### src/rtl/uart_cmd_parser.sv
`timescale 1ns/1ps
// Purpose: parse HEADER,CMD,LEN,payload,CSUM byte frames from a UART receiver into commands.
// Latency: cmd_valid/frame_err pulse one cycle after the terminating byte is accepted.
// Backpressure: none; bytes are taken on the rising edge of uart_rx_done and never stalled.
// Optional: define UART_CMD_TIMEOUT_EN to abort frames after TIMEOUT_CYCLES of inter-byte silence.
module uart_cmd_parser #(
  parameter logic [7:0] HEADER         = 8'hA5,
  parameter int         MAX_LEN        = 4,
  parameter int         TIMEOUT_CYCLES = 50000
) (
  input  logic        clk_50m,
  input  logic        reset_n,
  input  logic [7:0]  uart_rx_data,
  input  logic        uart_rx_done,
  output logic        cmd_valid,
  output logic [7:0]  cmd_code,
  output logic [2:0]  cmd_len,
  output logic [31:0] cmd_payload,
  output logic        frame_err,
  output logic [7:0]  err_cnt
);

  // Reject configurations the 32-bit payload and 3-bit length cannot represent.
  if (MAX_LEN < 1 || MAX_LEN > 4 || TIMEOUT_CYCLES < 1) begin : g_bad_cfg
    $error("uart_cmd_parser: MAX_LEN must be 1..4 and TIMEOUT_CYCLES >= 1");
  end

  typedef enum logic [2:0] {
    ST_IDLE,
    ST_CMD,
    ST_LEN,
    ST_DATA,
    ST_CSUM
  } state_t;

  state_t      state;
  state_t      state_nxt;
  state_t      eval_state;
  logic        done_q;
  logic        byte_acc;
  logic [7:0]  sum;
  logic [1:0]  idx;
  logic [2:0]  len_q;
  logic [7:0]  code_q;
  logic [31:0] pay_q;
  logic        to_hit;
  logic        start_frame;
  logic        ld_code;
  logic        ld_len;
  logic        ld_data;
  logic        set_valid;
  logic        set_err;
  logic        last_byte;

  // A held-high done level counts as a single byte.
  assign byte_acc  = uart_rx_done && !done_q;
  assign last_byte = ({1'b0, idx} == (len_q - 3'd1));

  // Register the done strobe for rising-edge detection.
  always_ff @(posedge clk_50m or negedge reset_n) begin
    if (!reset_n) done_q <= 1'b0;
    else          done_q <= uart_rx_done;
  end

`ifdef UART_CMD_TIMEOUT_EN
  localparam int TW = $clog2(TIMEOUT_CYCLES + 1);
  logic [TW-1:0] to_cnt;

  // Count idle cycles inside a frame; any accepted byte restarts the count.
  always_ff @(posedge clk_50m or negedge reset_n) begin
    if (!reset_n)                                      to_cnt <= '0;
    else if (byte_acc || to_hit || state == ST_IDLE)   to_cnt <= '0;
    else                                               to_cnt <= to_cnt + 1'b1;
  end

  assign to_hit = (state != ST_IDLE) && (to_cnt == TW'(TIMEOUT_CYCLES));
`else
  assign to_hit = 1'b0;
`endif

  // State register.
  always_ff @(posedge clk_50m or negedge reset_n) begin
    if (!reset_n) state <= ST_IDLE;
    else          state <= state_nxt;
  end

  // Next-state and datapath controls; a timeout forces IDLE and the same-cycle byte is judged as in IDLE.
  always_comb begin
    state_nxt   = state;
    eval_state  = state;
    start_frame = 1'b0;
    ld_code     = 1'b0;
    ld_len      = 1'b0;
    ld_data     = 1'b0;
    set_valid   = 1'b0;
    set_err     = 1'b0;
    if (to_hit) begin
      eval_state = ST_IDLE;
      state_nxt  = ST_IDLE;
      set_err    = 1'b1;
    end
    if (byte_acc) begin
      case (eval_state)
        ST_IDLE: begin
          if (uart_rx_data == HEADER) begin
            start_frame = 1'b1;
            state_nxt   = ST_CMD;
          end
        end
        ST_CMD: begin
          ld_code   = 1'b1;
          state_nxt = ST_LEN;
        end
        ST_LEN: begin
          if (uart_rx_data > 8'(MAX_LEN)) begin
            set_err   = 1'b1;
            state_nxt = ST_IDLE;
          end else begin
            ld_len    = 1'b1;
            state_nxt = (uart_rx_data == 8'd0) ? ST_CSUM : ST_DATA;
          end
        end
        ST_DATA: begin
          ld_data = 1'b1;
          if (last_byte) state_nxt = ST_CSUM;
        end
        ST_CSUM: begin
          if (uart_rx_data == sum) set_valid = 1'b1;
          else                     set_err   = 1'b1;
          state_nxt = ST_IDLE;
        end
        default: state_nxt = ST_IDLE;
      endcase
    end
  end

  // Working frame: command, length, running sum and payload buffer.
  always_ff @(posedge clk_50m or negedge reset_n) begin
    if (!reset_n) begin
      sum    <= 8'd0;
      idx    <= 2'd0;
      len_q  <= 3'd0;
      code_q <= 8'd0;
      pay_q  <= 32'd0;
    end else begin
      if (start_frame) begin
        pay_q <= 32'd0;
        idx   <= 2'd0;
      end
      if (ld_code) begin
        code_q <= uart_rx_data;
        sum    <= uart_rx_data;
      end
      if (ld_len) begin
        len_q <= uart_rx_data[2:0];
        sum   <= sum + uart_rx_data;
        idx   <= 2'd0;
      end
      if (ld_data) begin
        pay_q[{idx, 3'b000} +: 8] <= uart_rx_data;
        sum                       <= sum + uart_rx_data;
        idx                       <= idx + 2'd1;
      end
    end
  end

  // Result pulses, published command fields and saturating error count.
  always_ff @(posedge clk_50m or negedge reset_n) begin
    if (!reset_n) begin
      cmd_valid   <= 1'b0;
      frame_err   <= 1'b0;
      cmd_code    <= 8'd0;
      cmd_len     <= 3'd0;
      cmd_payload <= 32'd0;
      err_cnt     <= 8'd0;
    end else begin
      cmd_valid <= set_valid;
      frame_err <= set_err;
      if (set_valid) begin
        cmd_code    <= code_q;
        cmd_len     <= len_q;
        cmd_payload <= pay_q;
      end
      if (set_err && err_cnt != 8'hFF) err_cnt <= err_cnt + 8'd1;
    end
  end

endmodule

### config.mk
export PLATFORM = asap7
export DESIGN_NAME = uart_cmd_parser
export DESIGN_NICKNAME = d
export VERILOG_FILES = /design/src/rtl/uart_cmd_parser.sv
export SDC_FILE = /design/constraint.sdc
export NUM_CORES = 1
export LEC_CHECK = 0
export BUFFER_PORTS_ARGS = -buffer_cell BUFx4_ASAP7_75t_R
export CAP_MARGIN = 20
export CORE_AREA = 0.5 0.5 12.4 12.6
export CORNER = BC
export CTS_BUF_LIST = BUFx2_ASAP7_75t_R BUFx4_ASAP7_75t_R BUFx8_ASAP7_75t_R
export DETAILED_ROUTE_END_ITERATION = 16
export DIE_AREA = 0 0 12.9 13.1
export GPL_TIMING_DRIVEN = 0
export PLACE_DENSITY = 0.86
export SLEW_MARGIN = 20
export SYNTH_ARGS = -nofsm -noshare
export SYNTH_HDL_FRONTEND = slang
export SYNTH_SLANG_ARGS = --single-unit
### constraint.sdc
# times in ps, capacitances in fF
create_clock -name clk_50m -period 335 [get_ports clk_50m]
set_input_delay 33.5 -clock clk_50m [delete_from_list [all_inputs] [get_ports clk_50m]]
set_output_delay 33.5 -clock clk_50m [all_outputs]
set_load 0.5 [all_outputs]
======== Word-level counts from Yosys, hierarchy flattened ========
Index checks and enable logic that the tools add are counted.
storage, ports and cells
  flip-flop bits (word level) ............. 110
  latch bits .............................. 0
  RAM bits ................................ 0
  memory bits (read-only) ................. 0
  input bits .............................. 11
  output and inout port bits .............. 53
  word-level logic and storage cells ...... 71
  memories kept ........................... 0
cells by class
  add/subtract/negate cells ............... 5
  $mul .................................... 0
  div/mod/pow operators ................... 0
  $lt $le $gt $ge ......................... 1
  eq/ne operators ......................... 10
  shift-type cells ........................ 2
  mux-type cells .......................... 32
  bitwise logic cells ..................... 0
  reduce and logical (&&, ||, !) cells .... 8
operator list
  cell                                                                             count
  32-bit 2-to-1 mux                                                                2
  32-bit bitwise mux                                                               1
  8-bit by 7-bit variable shift with 32-bit output, first input constant           1
  8-bit by 7-bit variable part select with 32-bit output                           1
  8-bit 2-to-1 mux                                                                 3
  1-bit 2-to-1 mux                                                                 16
  3-bit 2-to-1 mux                                                                 5
  3-bit case mux with 4 select lines                                               1
  8-bit by 1-bit adder with 8-bit output, second input constant                    1
  8-bit adder                                                                      1
  8-bit equality test                                                              1
  8-bit equality test, second input constant                                       1
  8-bit by 3-bit greater-than comparator with 1-bit output, second input constant  1
  8-bit zero test                                                                  1
  8-bit inequality test, second input constant                                     1
  5-bit negation with 7-bit output                                                 1
  3-bit by 2-bit equality test with 1-bit output, second input constant            2
  2-bit 2-to-1 mux                                                                 3
  3-bit nonzero test                                                               2
  2-bit inequality test, second input constant                                     2
  2-bit by 3-bit equality test with 1-bit output                                   1
  3-bit by 1-bit equality test with 1-bit output, second input constant            1
  3-bit equality test, second input constant                                       1
  3-bit zero test                                                                  1
  6 further kinds                                                                  7

======== Depth between registers and ports, before layout ========
Gate-level depths: netlist of the first run.
  depth in word-level cells ............... 7
  depth in mapped cells ................... 10

======== Worst setup path after synthesis of the first run ========
No wires, ideal clock.
  path kind ............................... register to register
  start point ............................. register sum[0]
  end point ............................... register sum[6]
  arrival time ............................ 245.9 ps
  data required time ...................... 330.2 ps
  path slack .............................. 84.4 ps
  stages on the path, launching flop included .. 11
  clock period less this slack ............ 250.6 ps
  cell sequence ........................... DFFASRHQNx1 INVx1 AND2x2 FAx1 INVx1 MAJx2 MAJx2 OA221x2 OR4x1 OA211x2 AND2x4
on the way
  cells in the longest elaborated chain, start to end .. 3
ends and longest elaborated chain
  what                    RTL line  text
  start, declared         41        logic [7:0] sum;
  start signal, assigned  152       sum <= uart_rx_data;
  start signal, assigned  156       sum <= sum + uart_rx_data;
  start signal, assigned  161       sum <= sum + uart_rx_data;
  8-bit adder (*)         156, 161
  8-bit 2-to-1 mux        154       if (ld_len) begin
  8-bit 2-to-1 mux (*)    159       if (ld_data) begin
Mark *: on every way between the ends. The rest lies on a longest branch, timed or not.
A chain may end at the register's enable or synchronous reset.

======== Worst setup path after layout of the first run ========
Ends and elaborated chain as after synthesis.

==> flow_metrics.py, run 1 <==
metrics = {
    "sta": {
        "drv_slew": 0,
        "setup_tns_ps": 0,
        "holdWs_ps": 0.247,
        "setup_ws_ps": 66.9,
        "finClkSkew_ps": 3.64,
        "post-route-period-util_pct": 80.0,
        "tightest_slew_ps": 117,
        "rsz0062_at_grt": "false",
        "finalSetupViolations": 0,
        "slew_headroom_pct": 63.4,
        "max_freq_mhz": 3730,
        "finalHoldViolations": 0,
        "fin_crit_ps": 268,
    },
    "yosys": {
        "yosysWarnings": 1,
        "synth-async-reset-ratio_pct": 100,
        "yosysUniqueCellTypes": 39,
        "syn_area_per_cell_um2": 0.150,
        "synth-seq-cells": 110,
        "seq_area_frac_synth_pct": 50.5,
        "yosysTopAreaCellShare_pct": 50.5,
        "synth_area_leaders": "DFFASRHQNx1 (51%), OA21x2 (8.0%), INVx1 (4.9%), NAND2x1 (4.2%), OAI21x1 (4.0%)",
        "yosys.area.top_type": "DFFASRHQNx1",
        "synthFlopType": "DFFASRHQNx1",
        "syn-cell-area_um2": 82.5,
        "synthCells": 552,
    },
    "floorplan": {
        "core_area_um2": 140,
        "die_x_um": 12.9,
        "rows": 44,
        "die-area_um2": 169,
        "ios": 64,
        "start_util_pct": 58.7,
        "die-height_um": 13.1,
    },
    "routing": {
        "drtIter0Drc": 245,
        "vias_per_cell": 6.83,
        "m3WireLength_um": 778,
        "drc": 0,
        "ant_nets": 0,
        "wl_m2_um": 513,
        "avgRoutedWirePerCell_um": 1.80,
        "routed-wl-m4_um": 157,
        "wl_um": 1490,
        "first_pass_iters": 4,
        "num_vias": 5662,
    },
    "finish": {
        "area_growth_syn_to_layout_pct": 18.8,
        "stdcell_area_um2": 98.0,
        "fin_util_pct": 69.8,
        "layout-drive-gt1-share_pct": 30.6,
        "layout.cells.non_filler": 829,
        "antenna_cells": 0,
        "layout_common_cells": "DFFASRHQNx1 (110), TIEHIx1 (110), INVx1 (92)",
        "nets": 748,
    },
    "global_route": {
        "grt_pass1_vias": 5200,
        "grt_pass1_wl_um": 2410,
        "grt.total_usage_pct": 11.4,
        "grt_max_degree": 111,
        "overflow": 0,
    },
    "placed_design": {
        "io_buffers": 59,
        "dpl.hpwl_um": 1070,
        "gp_congestion": 0.565,
        "dp.cells": 808,
        "dpl_cell_area_um2": 95.9,
        "pre_cts_slack_ps": 50.7,
    },
    "worst_setup_path": {
        "crit_path_start": "sum[0]$_DFFE_PN0P_",
        "critPathRequiredTime_ps": 382,
        "path_class": "flop to flop",
        "r2r_slack_ps": 67,
        "r2r_end": "sum[6]$_DFFE_PN0P_",
        "cp-endpoint": "sum[6]$_DFFE_PN0P_",
        "r2r_cells": 10,
        "r2r_start": "sum[0]$_DFFE_PN0P_",
        "crit_arrival_ps": 316,
        "end_kind": "flop",
        "start_kind": "flop",
        "worst-path-max-fanout": 5,
    },
    "clocking": {
        "postCtsResizedCells": 0,
        "clk_latency_ps": 51,
        "cts_tree": "built",
        "cts_root_buffer": "BUFx4",
        "clk_pin_slew_ps": 23,
        "clockBufferDepth": 2,
        "h-tree-depth": 3,
        "cts_made_buffers": 9,
        "clock_sinks": 110,
    },
    "power_and_ir_drop": {
        "p_leak_nw": 51.4,
        "ir_worst_vdd_v": 0.00479,
        "p_total_mw": 1.51,
        "power.density_nw_per_um2": 15400,
    },
    "outcome": {
        "status": "finished, final reports clean",
    },
    "run": {
        "cap_violations": 0,
    },
    "hold_path": {
        "hp-class": "input pin to asynchronous set/reset pin",
    },
}
power breakdown:
group	internal, mW	leakage (nW)	switching (mW)
Combinational	0.302	38.2	0.294
Clock	0.0867	1.13	0.164
Sequential	0.564	12.1	0.0966
layer usage:
layer	up-vias	share of wire (%)	GRT usage (%)
M1	2094	-	-
M7	-	0	0
M2	3111	34	26.4
M6	0	0	0
M4	61	11	2.46
M5	0	2.9	3.49
M3	396	52	23.5
sequential cells by signal, indices dropped and copies added, names as in the netlist:
signal / flops
cmd_payload: 32
pay_q: 32
cmd_code: 8
code_q: 8
err_cnt: 8
sum: 8
cmd_len: 3
len_q: 3
state: 3
idx: 2
cmd_valid: 1
done_q: 1
frame_err: 1
how the worst min path moves through the flow:
stage / end / start
after detailed placement: code_q[5]$_DFFE_PN0P_ / code_q[5]$_DFFE_PN0P_
after global placement: code_q[2]$_DFFE_PN0P_ / code_q[2]$_DFFE_PN0P_
after floorplan: cmd_code[0]$_DFFE_PN0P_ / reset_n
final: cmd_payload[28]$_DFFE_PN0P_ / reset_n
after CTS: pay_q[6]$_DFF_PN0_ / uart_rx_data[6]
after global routing: pay_q[6]$_DFF_PN0_ / uart_rx_data[6]
repair_timing:
item | 4_1_cts | 5_1_grt
setup buffers | 0 | 0
setup endpoints to repair | 0 | 0
hold buffers | 3 | 1
endpoints found under the hold margin | 5 | 17
cells in the mapped netlist (all sizes together), types with 4 or more instances:
master / number
OR4: 8
OAI21: 28
OR2: 4
OR5: 4
BUF: 34
AND4: 9
OA211: 9
OA21: 65
AND3: 7
AOI21: 6
AO22: 17
DFFASRHQN: 110
NOR2: 15
XNOR2: 8
OR3: 16
AO21: 37
AND2: 10
NAND2: 42
INV: 92
XOR2: 8
critical path: stages (launching register included):
cell and delay [ps]:
DFFASRHQNx1 47, INVx1 17, AND2x2 22, FAx1 26, INVx1 16, MAJx2 23
MAJx2 23, OA221x2 23, OR4x1 27, OA211x2 27, AND2x4 14
final cells by class:
class,count,area [um2]
Tap cell,88,2.57
Clock inverter,6,0.437
Multi-Input combinational cell,315,33.9
Timing Repair Buffer,64,6.63
Clock buffer,10,1.09
Buffer,34,2.90
Sequential cell,110,41.7
Inverter,92,4.02
Fill cell,727,42.5
Tie cell,110,4.81
logic make-up after synthesis:
logic type | count (synthesis) | synth area share, %
other cells | 1 | 0.0530
buf+inv | 126 | 8.39
xor+xnor | 16 | 3.13
flops | 110 | 50.5
fa+ha+maj | 4 | 0.724
simple gates | 119 | 13.5
compound gates | 176 | 23.7
(Power assumes the default switching activity.)
==> run 2: changes to the inputs <==
Clock period 335 ps to 260 ps, I/O delays scaled along.
==> run 2 against run 1 <==
The flow now finishes with violations (hold timing, slew limit). Critical path depth did not move. Hold slack got worse by 22 ps. Fmax rose by 5.7%. Register-to-register slack got worse by 61 ps. Cell count rose by 0.24%. Sequential power rose by 29%. Cell area barely moved.
==> flow_metrics.py, run 2 (synthesis gave the netlist of run 1 again) <==
metrics = {
    "worst_setup_path": {
        "worst-path-max-fanout": 4,
        "crit_path_top_delay_cell": "DFFASRHQNx1",
        "cp_common_cell": "MAJx2",
        "start_kind": "flop",
        "critPathRequiredTime_ps": 307,
        "end_kind": "flop",
        "crit_arrival_ps": 301,
        "slowest_delay_ps": 49,
        "path_class": "flop to flop",
        "path_cells": "INVx2, AND2x2, FAx1, INVx1, MAJx2, MAJx2, OA221x2, OR4x1, OA211x2, AND2x4",
    },
    "floorplan": {
        "start_util_pct": 58.7,
        "ios": 64,
        "die-height_um": 13.1,
        "core_area_um2": 140,
        "die-area_um2": 169,
        "die_x_um": 12.9,
        "rows": 44,
    },
    "placed_design": {
        "pre_cts_slack_ps": -16.8,
        "dpl_cell_area_um2": 95.9,
        "dpl.hpwl_um": 1070,
        "gp_congestion": 0.565,
        "io_buffers": 59,
    },
    "sta": {
        "fin_crit_ps": 254,
        "holdWs_ps": -21.9,
        "max_freq_mhz": 3940,
        "tightest_slew_ps": 442,
        "post-route-period-util_pct": 97.6,
        "drv_slew": 73,
        "slew_headroom_pct": -38.1,
        "finClkSkew_ps": 4.08,
        "setup_ws_ps": 6.35,
        "finalSetupViolations": 0,
        "rsz0062_at_grt": "false",
        "finalHoldViolations": 14,
    },
    "global_route": {
        "grt_max_degree": 111,
        "grt.total_usage_pct": 11.4,
        "overflow": 0,
        "grt_pass1_wl_um": 2420,
        "grt_pass1_vias": 5206,
    },
    "routing": {
        "avgRoutedWirePerCell_um": 1.79,
        "ant_nets": 0,
        "drc": 0,
        "num_vias": 5660,
        "first_pass_iters": 4,
        "vias_per_cell": 6.81,
        "wl_um": 1490,
        "drtIter0Drc": 195,
    },
    "finish": {
        "reg.largest.list": "cmd_payload x32, pay_q x32",
        "fillers": 728,
        "layout_common_cells": "DFFASRHQNx1 (110), TIEHIx1 (110), INVx1 (91)",
        "antenna_cells": 0,
        "nets": 750,
        "layout-drive-gt1-share_pct": 31.0,
        "stdcell_area_um2": 98.0,
        "area_growth_syn_to_layout_pct": 18.7,
        "fin_util_pct": 69.7,
    },
    "power_and_ir_drop": {
        "power_frac_seq_pct": 43.7,
        "clockPowerShare_pct": 16.5,
        "ir_worst_vdd_v": 0.00631,
        "p_leak_nw": 51.4,
        "power.density_nw_per_um2": 19900,
        "p_switching_mw": 0.717,
        "swShare_pct": 36.7,
        "internal-power_mw": 1.24,
        "p_comb_share_pct": 39.7,
    },
    "clocking": {
        "clk_latency_ps": 51,
        "cts_tree": "built",
        "cts_root_buffer": "BUFx4",
        "cts_made_buffers": 9,
        "clockBufferDepth": 2,
        "clk_pin_slew_ps": 23,
        "clock_sinks": 110,
        "h-tree-depth": 3,
    },
    "run": {
        "cap_violations": 0,
    },
    "outcome": {
        "status": "finished, violations left",
        "violations": "hold timing, slew limit",
    },
    "hold_path": {
        "hp-class": "input pin to asynchronous set/reset pin",
    },
}
run 2: cell types whose count changed in the layout (fill, tap and decap cells not counted), sizes merged:
cell	previous run	this run
BUF	108	110
run 2: worst paths after layout:
path	to	slack (ps)	cells after the start	startpoint
max reg2reg	sum[6]$_DFFE_PN0P_	6	10	sum[0]$_DFFE_PN0P_
max	sum[6]$_DFFE_PN0P_	6	10	sum[0]$_DFFE_PN0P_
max in group asynchronous	sum[3]$_DFFE_PN0P_	141	1	reset_n
min in group clk_50m	pay_q[7]$_DFF_PN0_	4	3	uart_rx_data[7]
min	cmd_payload[28]$_DFFE_PN0P_	-22	1	reset_n
min reg2reg	code_q[5]$_DFFE_PN0P_	40	1	code_q[5]$_DFFE_PN0P_
run 2: worst max-delay path: cells and delay by family (launching register included):
| kind | cells | cell delay (ps) |
|---|---|---|
| buffers and inverters | 2 | 25 |
| AND/OR/NAND/NOR | 3 | 60 |
| AO/OA/AOI/OAI | 2 | 50 |
| adder cells (fa/ha/maj) | 3 | 66 |
| flip-flops | 1 | 49 |
run 2: repair_timing:
| item | 4_1_cts | 5_1_grt |
|---|---|---|
| gates resized for setup | 0 | 1 |
| hold buffers | 4 | 0 |
| hold endpoints to repair | 10 | 0 |
| pin swaps | 1 | 1 |
| setup buffers | 2 | 1 |
| setup endpoints to repair | 1 | 1 |
run 2: final cells by class:
type                            count  area [um2]  area share [%]
Tie cell                          110        4.81            4.91
Inverter                           92        4.04            4.12
Multi-Input combinational cell    315        33.9            34.6
Timing Repair Buffer               66        6.58            6.71
Clock inverter                      6       0.437           0.446
Buffer                             34        2.90            2.96
Clock buffer                       10        1.09            1.12
Sequential cell                   110        41.7            42.6
Tap cell                           88        2.57            2.62
run 2: stage by stage:
| step | TNS (ps) | total power [mW] | hold WS [ps] | std cells |
|---|---|---|---|---|
| final | 0 | 1.95 | -21.9 | 831 |
| after global routing | 0 | 2.01 | 0.462 | 831 |
| after CTS | 0 | 1.94 | 2.43 | 830 |
| after detailed placement | -22.2 | 1.63 | 35.2 | 808 |
| after global placement | -19.7 | 1.61 | 35.1 | 808 |
| after floorplan | 0 | 1.51 | 9.10 | 661 |
run 2: power groups by stage:
stage                     combinational (mW)  sequential (mW)  clock [mW]
after floorplan                        0.653            0.853           0
after global routing                   0.809            0.862       0.342
final                                  0.776            0.854       0.323
after detailed placement               0.759            0.868           0
after global placement                 0.742            0.864           0
after CTS                              0.769            0.850       0.325
run 2: layer usage:
metal / routed length [um] / part of all wire, % / vias up / global-route usage [%]
M4: 156 / 10 / 52 / 2.46
M3: 771 / 52 / 399 / 23.7
M7: 0 / 0 / - / 0
M5: 42 / 2.8 / 0 / 3.49
M6: 0 / 0 / 0 / 0
M1: - / - / 2098 / -
M2: 517 / 35 / 3111 / 26.4
==> run 3: changes to the inputs <==
Settings changed: CELL_PAD_IN_SITES_DETAIL_PLACEMENT set to 1, CELL_PAD_IN_SITES_GLOBAL_PLACEMENT set to 2, CORE_AREA 0.5 0.5 12.4 12.6 to 0.5 0.5 14.7 14.9, DIE_AREA 0 0 12.9 13.1 to 0 0 15.2 15.4, PLACE_DENSITY 0.86 to 0.87.
==> run 3 against run 2 <==
The flow now finishes without violations. Worst setup slack improved by 1.7 ps. Via count rose by 0.21%. Clock skew fell by 0.37 ps. Hold slack improved by 25 ps. Non-clock buffer count fell by 1. Global-route usage fell by 2.1 points. Sequential share of layout area fell by 0.32 points. Sequential power barely moved. Core utilization fell by 21 points. Largest power group unchanged. Highest routed layer unchanged.
==> flow_metrics.py, run 3 (synthesis gave the netlist of run 1 again) <==
metrics = {
    "worst_setup_path": {
        "r2r_cells": 10,
        "path_class": "flop to flop",
        "end_kind": "flop",
        "r2r_slack_ps": 8,
        "crit_arrival_ps": 302,
        "r2r_end": "sum[6]$_DFFE_PN0P_",
        "critPathRequiredTime_ps": 310,
        "start_kind": "flop",
        "worst-path-max-fanout": 5,
        "r2r_start": "sum[0]$_DFFE_PN0P_",
    },
    "sta": {
        "max_freq_mhz": 3970,
        "post-route-period-util_pct": 96.9,
        "finClkSkew_ps": 3.71,
        "finalSetupViolations": 0,
        "setup_ws_ps": 8.04,
        "drv_slew": 0,
        "slew_headroom_pct": 30.9,
        "finalHoldViolations": 0,
        "tightest_slew_ps": 221,
        "rsz0062_at_grt": "false",
        "setup_tns_ps": 0,
        "fin_crit_ps": 252,
    },
    "clocking": {
        "cts_tree": "built",
        "clk_pin_slew_ps": 23,
        "clk_latency_ps": 52,
        "cts_made_buffers": 9,
        "h-tree-depth": 3,
        "cts_root_buffer": "BUFx4",
        "clockBufferDepth": 2,
        "clock_sinks": 110,
    },
    "global_route": {
        "grt_util_m4_pct": 1.55,
        "grt_use_m3_pct": 19.6,
        "grt_pass1_wl_um": 2770,
        "overflow": 0,
        "use_m2_pct": 21.7,
        "grt_max_degree": 111,
        "grt_pass1_vias": 5444,
        "grt_busiest_layer": "M2",
        "grt.total_usage_pct": 9.30,
    },
    "routing": {
        "drtIter0Drc": 129,
        "wl_m2_um": 679,
        "vias_per_cell": 6.69,
        "wl_um": 1730,
        "m3WireLength_um": 905,
        "first_pass_iters": 4,
        "num_vias": 5672,
        "avgRoutedWirePerCell_um": 2.03,
        "drc": 0,
        "ant_nets": 0,
        "routed-wl-m4_um": 98,
    },
    "floorplan": {
        "die-height_um": 15.4,
        "ios": 64,
        "rows": 53,
        "start_util_pct": 40.8,
        "die-area_um2": 234,
        "die_x_um": 15.2,
        "core_area_um2": 202,
    },
    "run": {
        "cap_violations": 0,
    },
    "hold_path": {
        "holdPathEnd": "pay_q[23]$_DFF_PN0_",
        "min-delay-start": "uart_rx_data[7]",
        "hp-class": "input pin to flop",
        "min_path_cells": 3,
    },
    "finish": {
        "layout_common_cells": "DFFASRHQNx1 (110), TIEHIx1 (110), INVx1 (91)",
        "regArea_um2": 41.7,
        "fin_util_pct": 48.8,
        "reg.largest.list": "cmd_payload x32, pay_q x32",
        "nets": 749,
        "area_growth_syn_to_layout_pct": 19.6,
        "layout-drive-gt1-share_pct": 30.9,
        "multi_input_area_um2": 33.9,
        "fillers": 1348,
        "antenna_cells": 0,
    },
    "placed_design": {
        "io_buffers": 59,
        "pre_cts_slack_ps": -18.9,
        "gp_congestion": 0.563,
        "dpl.hpwl_um": 1240,
    },
    "power_and_ir_drop": {
        "ir_worst_vdd_v": 0.00553,
        "power.density_nw_per_um2": 20000,
        "p_total_mw": 1.97,
        "p_leak_nw": 51.4,
    },
    "outcome": {
        "status": "finished, final reports clean",
    },
}
==> run 3: cell count changes in the layout (fill, tap and decap cells not counted) <==
cell          previous run  this run
INVx2                    4         2
INVx4                    3         1
INVx5                    0         2
BUFx3                   17        16
CKINVDCx5p33             0         1
INVx3                    0         1
==> run 3: power breakdown <==
| part | switching, mW | internal (mW) | total [mW] | leakage [nW] |
|---|---|---|---|---|
| clock network | 0.228 | 0.117 | 0.345 | 1.24 |
| registers | 0.125 | 0.727 | 0.852 | 12.1 |
| logic | 0.383 | 0.392 | 0.775 | 38.1 |
| total | 0.735 | 1.24 | 1.97 | 51.4 |
==> run 3: worst max-delay path by stage <==
stage                        from            endpoint  slack, ps  cells past startpoint
5_1_grt        sum[0]$_DFFE_PN0P_  sum[6]$_DFFE_PN0P_        0.6                     10
3_3_place_gp      uart_rx_data[0]  sum[6]$_DFFE_PN0P_        -17                     11
6_report       sum[0]$_DFFE_PN0P_  sum[6]$_DFFE_PN0P_          8                     10
3_5_place_dp      uart_rx_data[0]  sum[6]$_DFFE_PN0P_        -19                     11
2_1_floorplan  sum[0]$_DFFE_PN0P_  sum[6]$_DFFE_PN0P_          9                     10
4_1_cts        sum[0]$_DFFE_PN0P_  sum[6]$_DFFE_PN0P_          2                     10
==> run 3: layout make-up <==
| cell class | count | share of cell area, % |
|---|---|---|
| well taps | 106 | 3.13 |
| clock buffers | 10 | 1.11 |
| plain buffers | 34 | 2.94 |
| clock inverters | 6 | 0.753 |
| flip-flops and latches | 110 | 42.2 |
| inverters | 92 | 4.09 |
| repair buffers | 65 | 6.57 |
| multi-input cells | 315 | 34.3 |
| tie cells | 110 | 4.87 |
==> run 3: routing by layer <==
| metal | vias to the layer above | part of all wire, % |
|---|---|---|
| M4 | 48 | 5.7 |
| M3 | 252 | 52 |
| M6 | 0 | 0 |
| M2 | 3274 | 39 |
| M1 | 2098 | - |
| M5 | 0 | 2.4 |
| M7 | - | 0 |
==> run 3: timing repair <==
item | 4_1_cts | 5_1_grt
resized for setup | 0 | 1
hold buffers | 4 | 0
pin swaps | 1 | 1
setup buffers | 2 | 0
endpoints found under the hold margin | 10 | 0
endpoints found under the setup margin | 1 | 1
==> run 3: worst max-delay path: stages (launching register included) <==
cell,delay (ps)
DFFASRHQNx1,48
INVx2,12
AND2x2,19
FAx1,20
INVx1,13
MAJx2,22
MAJx2,24
OA221x2,24
OR4x1,27
OA211x2,27
AND2x4,14
==> run 3: per-stage QoR <==
stage / hold WS, ps / cells / area (um2)
5_1_grt: 1.08 / 848 / 98.7
6_report: 3.47 / 848 / 98.7
4_1_cts: 1.09 / 848 / 98.7
3_5_place_dp: 35.5 / 826 / 96.4
3_3_place_gp: 35.6 / 826 / 96.4
2_1_floorplan: 9.10 / 661 / 87.3
